$ cat src/rtl/wb_master_ctl_if.sv
// Command, response and strobe/ack bus signals of the wb_master_ctl initiator.
// master: the initiator side. slave: the host/peripheral side that faces it.
interface wb_master_ctl_if #(
    parameter int AW = 8,
    parameter int DW = 8
);
    logic          cmd_valid;
    logic          cmd_ready;
    logic          cmd_we;
    logic [AW-1:0] cmd_adr;
    logic [DW-1:0] cmd_dat;
    logic          rsp_valid;
    logic          rsp_ready;
    logic [DW-1:0] rsp_dat;
    logic          rsp_err;
    logic [AW-1:0] adr_o;
    logic [DW-1:0] dat_o;
    logic          we_o;
    logic          stb_o;
    logic          cyc_o;
    logic          ack_i;
    logic [DW-1:0] dat_i;

    modport master (
        input  cmd_valid, cmd_we, cmd_adr, cmd_dat, rsp_ready, ack_i, dat_i,
        output cmd_ready, rsp_valid, rsp_dat, rsp_err,
               adr_o, dat_o, we_o, stb_o, cyc_o
    );

    modport slave (
        output cmd_valid, cmd_we, cmd_adr, cmd_dat, rsp_ready, ack_i, dat_i,
        input  cmd_ready, rsp_valid, rsp_dat, rsp_err,
               adr_o, dat_o, we_o, stb_o, cyc_o
    );
endinterface

$ cat src/rtl/wb_master_ctl.sv
// Single-outstanding initiator for the DDK 8-bit strobe/ack bus.
// Define WB_MASTER_TIMEOUT_EN to abort bus cycles that see no ack within TIMEOUT edges.
module wb_master_ctl #(
    parameter int AW      = 8,
    parameter int DW      = 8,
    parameter int TW      = 8,
    parameter int TIMEOUT = 255
) (
    input  logic            clk_i,
    input  logic            rst_i,
    wb_master_ctl_if.master bus
);
    typedef enum logic [1:0] {
        ST_IDLE = 2'd0,
        ST_BUS  = 2'd1,
        ST_RESP = 2'd2
    } state_t;

    state_t        state_q, state_d;
    logic          cmd_ready_q, cmd_ready_d;
    logic          rsp_valid_q, rsp_valid_d;
    logic [DW-1:0] rsp_dat_q, rsp_dat_d;
    logic          rsp_err_q, rsp_err_d;
    logic [AW-1:0] adr_q, adr_d;
    logic [DW-1:0] dat_q, dat_d;
    logic          we_q, we_d;
    logic          stb_q, stb_d;
    logic          cyc_q, cyc_d;
    logic          timeout_s;

`ifdef WB_MASTER_TIMEOUT_EN
    logic [TW-1:0] cnt_q, cnt_d;
    // Limit is hit when this no-ack edge would bring the count up to TIMEOUT.
    assign timeout_s = (cnt_q == TW'(TIMEOUT - 1));
`else
    assign timeout_s = 1'b0;
`endif

    // Next-state and next-output computation for the IDLE/BUS/RESP sequencer.
    always_comb begin
        state_d     = state_q;
        cmd_ready_d = cmd_ready_q;
        rsp_valid_d = rsp_valid_q;
        rsp_dat_d   = rsp_dat_q;
        rsp_err_d   = rsp_err_q;
        adr_d       = adr_q;
        dat_d       = dat_q;
        we_d        = we_q;
        stb_d       = stb_q;
        cyc_d       = cyc_q;
`ifdef WB_MASTER_TIMEOUT_EN
        cnt_d       = cnt_q;
`endif
        case (state_q)
            ST_IDLE: begin
                if (bus.cmd_valid && cmd_ready_q) begin
                    adr_d       = bus.cmd_adr;
                    dat_d       = bus.cmd_dat;
                    we_d        = bus.cmd_we;
                    stb_d       = 1'b1;
                    cyc_d       = 1'b1;
                    cmd_ready_d = 1'b0;
                    state_d     = ST_BUS;
                end else begin
                    cmd_ready_d = 1'b1;
                end
            end
            ST_BUS: begin
                if (bus.ack_i) begin
                    stb_d       = 1'b0;
                    cyc_d       = 1'b0;
                    we_d        = 1'b0;
                    rsp_dat_d   = we_q ? {DW{1'b0}} : bus.dat_i;
                    rsp_err_d   = 1'b0;
                    rsp_valid_d = 1'b1;
`ifdef WB_MASTER_TIMEOUT_EN
                    cnt_d       = {TW{1'b0}};
`endif
                    state_d     = ST_RESP;
                end else if (timeout_s) begin
                    stb_d       = 1'b0;
                    cyc_d       = 1'b0;
                    we_d        = 1'b0;
                    rsp_dat_d   = {DW{1'b0}};
                    rsp_err_d   = 1'b1;
                    rsp_valid_d = 1'b1;
`ifdef WB_MASTER_TIMEOUT_EN
                    cnt_d       = {TW{1'b0}};
`endif
                    state_d     = ST_RESP;
                end else begin
`ifdef WB_MASTER_TIMEOUT_EN
                    cnt_d       = cnt_q + TW'(1);
`endif
                    state_d     = ST_BUS;
                end
            end
            ST_RESP: begin
                if (bus.rsp_ready) begin
                    rsp_valid_d = 1'b0;
                    rsp_err_d   = 1'b0;
                    cmd_ready_d = 1'b1;
                    state_d     = ST_IDLE;
                end else begin
                    state_d     = ST_RESP;
                end
            end
            default: begin
                state_d     = ST_IDLE;
                cmd_ready_d = 1'b0;
                rsp_valid_d = 1'b0;
                rsp_err_d   = 1'b0;
                stb_d       = 1'b0;
                cyc_d       = 1'b0;
                we_d        = 1'b0;
            end
        endcase
    end

    // State and output registers; reset drops any cycle in flight without a response.
    always_ff @(posedge clk_i or negedge rst_i) begin
        if (!rst_i) begin
            state_q     <= ST_IDLE;
            cmd_ready_q <= 1'b0;
            rsp_valid_q <= 1'b0;
            rsp_dat_q   <= {DW{1'b0}};
            rsp_err_q   <= 1'b0;
            adr_q       <= {AW{1'b0}};
            dat_q       <= {DW{1'b0}};
            we_q        <= 1'b0;
            stb_q       <= 1'b0;
            cyc_q       <= 1'b0;
`ifdef WB_MASTER_TIMEOUT_EN
            cnt_q       <= {TW{1'b0}};
`endif
        end else begin
            state_q     <= state_d;
            cmd_ready_q <= cmd_ready_d;
            rsp_valid_q <= rsp_valid_d;
            rsp_dat_q   <= rsp_dat_d;
            rsp_err_q   <= rsp_err_d;
            adr_q       <= adr_d;
            dat_q       <= dat_d;
            we_q        <= we_d;
            stb_q       <= stb_d;
            cyc_q       <= cyc_d;
`ifdef WB_MASTER_TIMEOUT_EN
            cnt_q       <= cnt_d;
`endif
        end
    end

    assign bus.cmd_ready = cmd_ready_q;
    assign bus.rsp_valid = rsp_valid_q;
    assign bus.rsp_dat   = rsp_dat_q;
    assign bus.rsp_err   = rsp_err_q;
    assign bus.adr_o     = adr_q;
    assign bus.dat_o     = dat_q;
    assign bus.we_o      = we_q;
    assign bus.stb_o     = stb_q;
    assign bus.cyc_o     = cyc_q;
endmodule

$ cat src/flat_wrapper.sv
// flat-port wrapper written by rule: the top's interface ports become plain ports
module wb_master_ctl_flat 
#(
    parameter int AW      = 8,
    parameter int DW      = 8,
    parameter int TW      = 8,
    parameter int TIMEOUT = 255
)
  (clk_i, rst_i, bus_cmd_valid, bus_cmd_we, bus_cmd_adr, bus_cmd_dat, bus_rsp_ready, bus_ack_i, bus_dat_i, bus_cmd_ready, bus_rsp_valid, bus_rsp_dat, bus_rsp_err, bus_adr_o, bus_dat_o, bus_we_o, bus_stb_o, bus_cyc_o);
  wb_master_ctl_if #(.AW(AW), .DW(DW)) bus_i ();
  input  logic clk_i;
  input  logic rst_i;
  input wire logic [$bits(bus_i.cmd_valid)-1:0] bus_cmd_valid;
  input wire logic [$bits(bus_i.cmd_we)-1:0] bus_cmd_we;
  input wire logic [$bits(bus_i.cmd_adr)-1:0] bus_cmd_adr;
  input wire logic [$bits(bus_i.cmd_dat)-1:0] bus_cmd_dat;
  input wire logic [$bits(bus_i.rsp_ready)-1:0] bus_rsp_ready;
  input wire logic [$bits(bus_i.ack_i)-1:0] bus_ack_i;
  input wire logic [$bits(bus_i.dat_i)-1:0] bus_dat_i;
  output wire logic [$bits(bus_i.cmd_ready)-1:0] bus_cmd_ready;
  output wire logic [$bits(bus_i.rsp_valid)-1:0] bus_rsp_valid;
  output wire logic [$bits(bus_i.rsp_dat)-1:0] bus_rsp_dat;
  output wire logic [$bits(bus_i.rsp_err)-1:0] bus_rsp_err;
  output wire logic [$bits(bus_i.adr_o)-1:0] bus_adr_o;
  output wire logic [$bits(bus_i.dat_o)-1:0] bus_dat_o;
  output wire logic [$bits(bus_i.we_o)-1:0] bus_we_o;
  output wire logic [$bits(bus_i.stb_o)-1:0] bus_stb_o;
  output wire logic [$bits(bus_i.cyc_o)-1:0] bus_cyc_o;
  assign bus_i.cmd_valid = bus_cmd_valid;
  assign bus_i.cmd_we = bus_cmd_we;
  assign bus_i.cmd_adr = bus_cmd_adr;
  assign bus_i.cmd_dat = bus_cmd_dat;
  assign bus_i.rsp_ready = bus_rsp_ready;
  assign bus_i.ack_i = bus_ack_i;
  assign bus_i.dat_i = bus_dat_i;
  assign bus_cmd_ready = bus_i.cmd_ready;
  assign bus_rsp_valid = bus_i.rsp_valid;
  assign bus_rsp_dat = bus_i.rsp_dat;
  assign bus_rsp_err = bus_i.rsp_err;
  assign bus_adr_o = bus_i.adr_o;
  assign bus_dat_o = bus_i.dat_o;
  assign bus_we_o = bus_i.we_o;
  assign bus_stb_o = bus_i.stb_o;
  assign bus_cyc_o = bus_i.cyc_o;
  wb_master_ctl #(.AW(AW), .DW(DW), .TW(TW), .TIMEOUT(TIMEOUT)) u_core (.clk_i(clk_i), .rst_i(rst_i), .bus(bus_i));
endmodule
$ cat config.mk
export PLATFORM = asap7
export DESIGN_NAME = wb_master_ctl_flat
export DESIGN_NICKNAME = d
export VERILOG_FILES = /design/src/rtl/wb_master_ctl_if.sv /design/src/rtl/wb_master_ctl.sv /design/src/flat_wrapper.sv
export SDC_FILE = /design/constraint.sdc
export NUM_CORES = 1
export LEC_CHECK = 0
export BUFFER_PORTS_ARGS = -buffer_cell BUFx2_ASAP7_75t_R
export CAP_MARGIN = 0
export CORE_AREA = 1 1 7.7 7.9
export CORNER = WC
export CTS_CLUSTER_DIAMETER = 25
export CTS_CLUSTER_SIZE = 30
export DETAILED_ROUTE_END_ITERATION = 6
export DIE_AREA = 0 0 8.7 8.9
export PLACE_DENSITY = 0.8
export REMOVE_ABC_BUFFERS = 1
export SLEW_MARGIN = 5
export SYNTH_ARGS = -nofsm -noshare
export SYNTH_HDL_FRONTEND = slang
export SYNTH_SLANG_ARGS = --single-unit
$ cat constraint.sdc
# times in ps, capacitances in fF
create_clock -name clk_i -period 450 [get_ports clk_i]
set_clock_uncertainty 20 [all_clocks]
set_input_delay 67.5 -clock clk_i [delete_from_list [all_inputs] [get_ports clk_i]]
set_output_delay 67.5 -clock clk_i [all_outputs]
set_load 2 [all_outputs]
==> run metrics, run 1 <==
outcome complete, but fails checks; failing checks hold timing; Layout Utilization 0.640; CP Depth 2; actual slew at the worst max-slew pin 195 ps; Worst path slowest cell DFFASRHQNx1; Post-route DRC 0; commonest non-fill, non-tap cells in the layout 67 x BUFx2, 31 x INVx1, 30 x DFFASRHQNx1, 30 x TIEHIx1, 16 x AND5x1; Power Total 330 uW; HP Class in -> async; global route overflow 0; WL M3 193 um; # IOs 60; RePlAce Congestion 0.525; WS Path Type reg -> out; routed via count 1,686; cts hold-fix bufs 0; FF/Latch Area 11.4 sq um; Avg WL per Cell 1.49 um; PD cells 11,500 nW/um^2; Multi-input gate area 7.61 sq um; M2 WL 162 um; sequential share of the synthesized area 0.515; post-synthesis adder-cell area fraction 0; Total Wirelength 432 um; post-synthesis compound-gate area fraction 0.160; Root Buffer BUFx2; relative slew slack 0.391; CTS tree done; die height 8.90 um; Simple-Gate Fraction of Synth Area 0.185; CP endpoint kind output pin; first-pass GRT wire length 693 um; nets 268; crit path buf inv count 2; setup_tns 0 ps; final hold violations 3; share of post-route cells with drive strength above 1 0.427; Yosys cell types 20; all-layer global routing usage 0.0708; slowest stage delay, CP 120 ps; ranking of synthesized cells by area DFFASRHQNx1 52%, AND5x1 8.5%, INVx1 6.3%; WP data arrival 317 ps; xor and xnor area share after synthesis 0; worst-path cell chain INVx2 -> BUFx2; Ys Warns 1; post-DP HPWL 324 um; commonest non-fill, non-tap cell in the layout BUFx2; Synth-to-Final Area Change 30.0%; # port buffers 58; period utilization 0.900; CP delay by family, top buffers and inverters; H-Tree Level Count 2; Fin Hold WS -1.33 ps; Initial Utilization 0.492; total of max-cap violations 0; Chip Width 8.70 um; Clock Sinks 30; drt pass-1 iters 2; Final setup viols 0; post-synth top area share 0.515; Clk Latency, worst-skew pair 74 ps; Max VDD drop 2680 uV; total die area 77.4 sq um; largest net degree at the start of global routing 31; max-slew violation count 0; PostCTS Resize Cnt 1; Avg Cell Area, Syn 0.139 sq um; FP Rows 25; Pleak 250 nW; startpoint types flip-flop; Fillers 282; largest family of logic cells by synthesized area simple AND/OR/NAND/NOR gates; Worst EP required 363 ps; ant diodes 0; minimum clock period 405 ps; vias in the first global route 1,574; WL M4 34 um; Setup Buffers After CTS 0; total CTS buffers 5; Max Fclk 2470 MHz; Worst Path Max Fanout 21; RSZ-0062 raised after global routing no; ANT nets after route 0; core footprint 44.8 sq um; cell count of the worst reg-to-reg path 3; DR iter-0 viols 60; area leader, netlist DFFASRHQNx1; Clock Path Buffers 2; Synth Instances 159; Mapped Area 22.1 sq um; Reg clk slew, reported paths 44 ps; number of vias per cell 5.83; FF+latch count, synth 30
[kinds of logic after synthesis]
| group | Yosys count |
|---|---|
| DFF | 30 |
| other | 2 |
| buffers and inverters | 52 |
| and+or+nand+nor | 41 |
| AOI/OAI and AO/OA | 34 |
[power breakdown]
group	leakage, nW	total [mW]	switching (mW)	internal (mW)
registers	72.0	0.119	0.0131	0.106
clock network	14.6	0.0462	0.0199	0.0263
logic	163	0.165	0.0852	0.0794
[sequential cells by signal, summed over array words and instances (netlist names)]
name	count
u_core.bus.adr_o	8
u_core.bus.cmd_ready	1
u_core.bus.cyc_o	1
u_core.bus.dat_o	8
u_core.bus.rsp_dat	8
u_core.bus.rsp_valid	1
u_core.bus.we_o	1
u_core.state_q	2
[area by class of cell]
| cell class | instances | share of cell area |
|---|---|---|
| tie cells | 31 | 0.0473 |
| flip-flops and latches | 30 | 0.396 |
| clock buffers | 8 | 0.0310 |
| well taps | 50 | 0.0508 |
| inverters | 33 | 0.0518 |
| multi-input cells | 75 | 0.265 |
| repair buffers | 62 | 0.158 |
[path summary, 6_finish.rpt]
check	startpoint	end	slack (ps)
worst max-delay path	u_core.bus.cmd_ready	bus_cmd_ready	45
worst min-delay path	rst_i	u_core.bus.dat_o[4]	-1
worst max register to register	u_core.state_q[1]	u_core.bus.adr_o[1]	80
worst min register to register	u_core.bus.dat_o[2]	u_core.bus.dat_o[2]	82
max in group asynchronous	rst_i	u_core.bus.rsp_dat[7]	359
min in group clk_i	bus_rsp_ready	u_core.state_q[1]	13
[metrics by stage]
step                      cells  instance area, sq um  setup slack, ps  hold WS [ps]
after floorplan             169                  21.8             6.97          19.3
after global placement      281                  27.8             78.7          82.2
after detailed placement    281                  27.8             76.3          83.3
after CTS                   289                  28.7             47.4          1.85
after global routing        289                  28.7             34.2          4.34
final                       289                  28.7             45.2         -1.33
[routing by layer]
layer  part of all wire  global-route usage  vias up
M6                    0                   0        0
M3                 0.45               0.132      114
M2                 0.38               0.148      872
M5                0.097              0.0442        0
M7                    0                   0        -
M4                0.079              0.0248       46
M1                    -                   -      654
[cells in the mapped netlist]
cell,number
OR4x2,1
AO21x2,10
DFFASRHQNx1,30
TIELOx1,1
AND2x2,9
BUFx2,17
AND5x1,16
AND3x1,2
INVx1,32
BUFx6f,2
OR3x1,9
NOR2x1,2
INVx3,1
AO21x1,10
NAND2x1,2
OA211x2,1
OA21x2,8
TIEHIx1,1
AO31x2,1
AO32x1,4
Power figures use the tool's default switching activity.
==> run 2, diff against run 1 <==
- CORE_AREA: 1 1 7.7 7.9 -> 1 1 7.5 7.7
- DIE_AREA: 0 0 8.7 8.9 -> 0 0 8.5 8.7
- PLACE_DENSITY: 0.8 -> 0.84
- clock period: 450 -> 510 ps (I/O delays scaled with it)
==> run 2 against run 1 <==
Against the previous run: the run now ends clean; global-route usage grew 0.40 points; register-to-register slack gained 48 ps; hold slack gained 12 ps; design area shrank 1.7%; critical endpoint unchanged; sequential power shrank 10%.
==> run metrics, run 2 (synthesis gave the netlist of run 1 again) <==
outcome complete, no violations; nets 267; actual slew at the worst max-slew pin 193 ps; Root Buffer BUFx2; CTS tree done; cts hold-fix bufs 0; Max VDD drop 1860 uV; fin area 28.2 sq um; Final setup viols 0; slowest stage delay, CP 114 ps; largest net degree at the start of global routing 31; Reg clk slew, reported paths 40 ps; setup_tns 0 ps; Layout Utilization 0.677; total of max-cap violations 0; CP endpoint kind output pin; total CTS buffers 5; Final Worst Setup Slack 53.6 ps; number of vias per cell 5.80; Worst path slowest cell DFFASRHQNx1; Clock Path Buffers 2; final hold violations 0; crit path buf inv count 2; WS Path Type reg -> out; total die area 74.0 sq um; Area after DPL 27.7 sq um; Synth-to-Final Area Change 27.7%; WP data arrival 360 ps; commonest non-fill, non-tap cells in the layout 66 x BUFx2, 32 x INVx1, 30 x DFFASRHQNx1, 30 x TIEHIx1, 16 x AND5x1; Worst Path Max Fanout 21; RSZ-0062 raised after global routing no; post-route insts no fill 284; # placed instances 278; Setup Buffers After CTS 0; RePlAce Congestion 0.502; Clk Latency, worst-skew pair 73 ps; Total Wirelength 424 um; all-layer global routing usage 0.0748; Initial Utilization 0.530; minimum clock period 456 ps; Fillers 237; HP Class in -> async; ant diodes 0; share of post-route cells with drive strength above 1 0.415; FF/Latch Area 11.4 sq um; PD cells 9910 nW/um^2; Pleak 242 nW; Post-route DRC 0; routed via count 1,647; Max Fclk 2190 MHz; relative slew slack 0.396; first-pass GRT wire length 689 um; post-DP HPWL 328 um; worst-path cell chain INVx1 -> BUFx2; # port buffers 58; Multi-input gate area 7.61 sq um; core footprint 41.6 sq um; Post-Place Worst Slack 136 ps; Worst EP required 414 ps; die height 8.70 um; period utilization 0.895; Chip Width 8.50 um; commonest non-fill, non-tap cell in the layout BUFx2; FP Rows 24; startpoint types flip-flop; drt pass-1 iters 2; DR iter-0 viols 61; H-Tree Level Count 2; max-slew violation count 0; # IOs 60; vias in the first global route 1,607; global route overflow 0; Clock Sinks 30; CP delay by family, top buffers and inverters; PostCTS Resize Cnt 0; ANT nets after route 0; Avg WL per Cell 1.49 um
run 2: changes by cell type in the layout (fill, tap and decap cells not counted):
cell	change
INVx1	+1
INVx2	-1
BUFx2	-1
BUFx8	-2
run 2: final timing paths:
| path | endpoint | depth (start not counted) | slack [ps] | startpoint |
|---|---|---|---|---|
| min in group clk_i | u_core.state_q[1] | 3 | 24 | bus_rsp_ready |
| setup / recovery | bus_cmd_ready | 2 | 54 | u_core.bus.cmd_ready |
| max in group asynchronous | u_core.bus.rsp_dat[1] | 1 | 411 | rst_i |
| hold reg to reg | u_core.bus.dat_o[0] | 2 | 82 | u_core.bus.dat_o[0] |
| hold / removal | u_core.bus.adr_o[6] | 1 | 11 | rst_i |
| setup reg to reg | u_core.bus.adr_o[7] | 3 | 127 | u_core.state_q[1] |
run 2: cell type report:
class                           instances  area share
Clock buffer                            6      0.0191
Tie cell                               31      0.0481
Sequential cell                        30       0.403
Tap cell                               48      0.0496
Timing Repair Buffer                   61       0.158
Multi-Input combinational cell         75       0.270
Inverter                               33      0.0522
run 2: per-layer routing:
layer	wire length [um]	GRT usage
M2	147	0.154
M3	199	0.138
M6	0	0
M4	37	0.0309
M5	39	0.0487
M7	0	0
run 2: through the flow:
stage               power (mW)  hold WS, ps
detailed placement       0.252         82.4
CTS                      0.281         11.1
floorplan                0.207         28.3
global placement         0.251         82.4
global route             0.290         11.7
finish                   0.280         10.8
run 2: where the power goes:
group          internal, mW  leakage (nW)  switching (mW)
Combinational        0.0702           162          0.0723
Sequential           0.0934          72.0          0.0139
Clock                0.0130          8.02          0.0165
Total                 0.177           242           0.103
==> run 3, diff against run 2 <==
- ABC_AREA: not set -> 1
- CORE_AREA: 1 1 7.5 7.7 -> 1 1 7.4 7.6
- DIE_AREA: 0 0 8.5 8.7 -> 0 0 8.4 8.6
- SLEW_MARGIN: 5 -> 20
==> run 3 against run 2 <==
Against the previous run: register-to-register slack gained 3 ps; combinational power shrank 5%; utilization shrank 0.062 points; design area shrank 0.93%; count of clock-buffer cells in the layout grew 1; total power shrank 3.7%; die area shrank 2.3%; maximum frequency grew 18%; highest routed layer unchanged.
==> run metrics, run 3 <==
core footprint 41.3 sq um; post-route insts no fill 287; sequential share of the synthesized area 0.536; Mapped Area 21.2 sq um; CP delay by family, top flip-flops; ranking of synthesized cells by area DFFASRHQNx1 54%, AO21x1 9.5%, AND3x1 7.0%; ys flop type DFFASRHQNx1; total CTS buffers 5; xor and xnor area share after synthesis 0; ANT nets after route 0; post-DP HPWL 311 um; Total Wirelength 393 um; Clock Sinks 30; worst-path cell chain INVx1 -> BUFx2; top cells by instance count after synthesis 32 x INVx1, 30 x DFFASRHQNx1, 23 x AO21x1; PostCTS Resize Cnt 0; cts hold-fix bufs 0; total die area 72.2 sq um; share of post-route cells with drive strength above 1 0.339; max-slew violation count 0; Fin Hold WS 13.0 ps; Yosys cell types 24; Worst path slowest cell DFFASRHQNx1; commonest non-fill, non-tap cells in the layout 65 x BUFx2, 32 x INVx1, 30 x DFFASRHQNx1, 30 x TIEHIx1, 23 x AO21x1; Ys Warns 1; period utilization 0.760; nets 269; largest net degree at the start of global routing 31; Layout Utilization 0.677; FP Rows 24; Max VDD drop 1950 uV; post-synthesis adder-cell area fraction 0; Worst Path Max Fanout 9; Synth-to-Final Area Change 31.6%; CP endpoint kind output pin; final hold violations 0; relative slew slack 0.388; post-synthesis compound-gate area fraction 0.134; Chip Width 8.40 um; Comb pwr share 0.507; Final setup viols 0; number of vias per cell 5.36; Clk Latency, worst-skew pair 71 ps; Synth Instances 151; Avg WL per Cell 1.37 um; die height 8.60 um; fin area 27.9 sq um; Post-route DRC 0; Reg clk slew, reported paths 40 ps; actual slew at the worst max-slew pin 196 ps; first-pass GRT wire length 646 um; WP data arrival 291 ps; vias in the first global route 1,581; Max Fclk 2580 MHz; RSZ-0062 raised after global routing no; area leader, netlist DFFASRHQNx1; # port buffers 58; most frequent cell after synthesis INVx1; minimum clock period 388 ps; DR iter-0 viols 28; Cell Int Power 163 uW; all-layer global routing usage 0.0729; H-Tree Level Count 2; setup_tns 0 ps; Sw Pwr 106 uW; RePlAce Congestion 0.522; Clock Path Buffers 2; # placed instances 280; commonest non-fill, non-tap cell in the layout BUFx2; largest family of logic cells by synthesized area simple AND/OR/NAND/NOR gates; startpoint types flip-flop; ant diodes 0; # IOs 60; Simple-Gate Fraction of Synth Area 0.220; Setup Buffers After CTS 0; CTS tree done; asr flop ratio synth 1.00; global route overflow 0; Initial Utilization 0.514; post-synth top area share 0.536; total of max-cap violations 0; outcome complete, no violations; Avg Cell Area, Syn 0.141 sq um; Worst EP required 414 ps; Area after DPL 27.4 sq um; clock share of power 0.100; WS Path Type reg -> out; FF+latch count, synth 30; Reg power frac 0.393; Switching Share 0.393; HP Class in -> async; routed via count 1,539; Root Buffer BUFx2; Pleak 242 nW; PD cells 9630 nW/um^2; drt pass-1 iters 2; crit path buf inv count 2; slowest stage delay, CP 135 ps
run 3: layout make-up:
type                    count  area [sq um]
multi-input cells          79          7.52
well taps                  48          1.40
inverters                  34          1.55
fillers                   250          13.4
clock buffers               7         0.510
repair buffers             58          4.23
tie cells                  31          1.36
flip-flops and latches     30          11.4
run 3: metal layers:
metal  up-vias  global-route usage  wire length [um]
M3          98               0.137               182
M4          57              0.0349                35
M6           0                   0                 0
M2         780               0.129               125
M5           0              0.0613                49
M7           -                   0                 0
M1         604                   -                 -
run 3: worst register-to-register path: stages, from the launching register on:
cell	delay (ps)
DFFASRHQNx1	139
INVx4	31
NAND2x2	24
NOR2x2	62
INVx1	45
AOI22x1	29
run 3: power by group through the flow:
stage                     combinational, mW  sequential (mW)  clock, mW
after floorplan                      0.0979            0.105          0
after global placement                0.136            0.107          0
after detailed placement              0.137            0.107          0
after CTS                             0.138            0.106     0.0276
after global routing                  0.144            0.107     0.0295
final                                 0.136            0.106     0.0270
run 3: final timing paths:
path	endpoint	start	cells past startpoint	slack, ps
worst min register to register	u_core.bus.rsp_valid	u_core.bus.rsp_valid	1	63
worst max-delay path	bus_we_o	u_core.bus.we_o	2	122
min in group clk_i	u_core.state_q[1]	bus_rsp_ready	3	29
max in group asynchronous	u_core.bus.rsp_valid	rst_i	1	409
worst min-delay path	u_core.bus.adr_o[6]	rst_i	1	13
worst max register to register	u_core.bus.rsp_valid	u_core.state_q[0]	5	130
run 3: cell families after synthesis:
logic type / Yosys count
AOI/OAI and AO/OA: 30
DFF: 30
and+or+nand+nor: 49
buffers and inverters: 40
other: 2
run 3: per-stage QoR:
step                power (mW)  worst slack, ps
floorplan                0.203              159
global placement         0.242              140
detailed placement       0.244              135
CTS                      0.271              120
global route             0.281              107
finish                   0.269              122
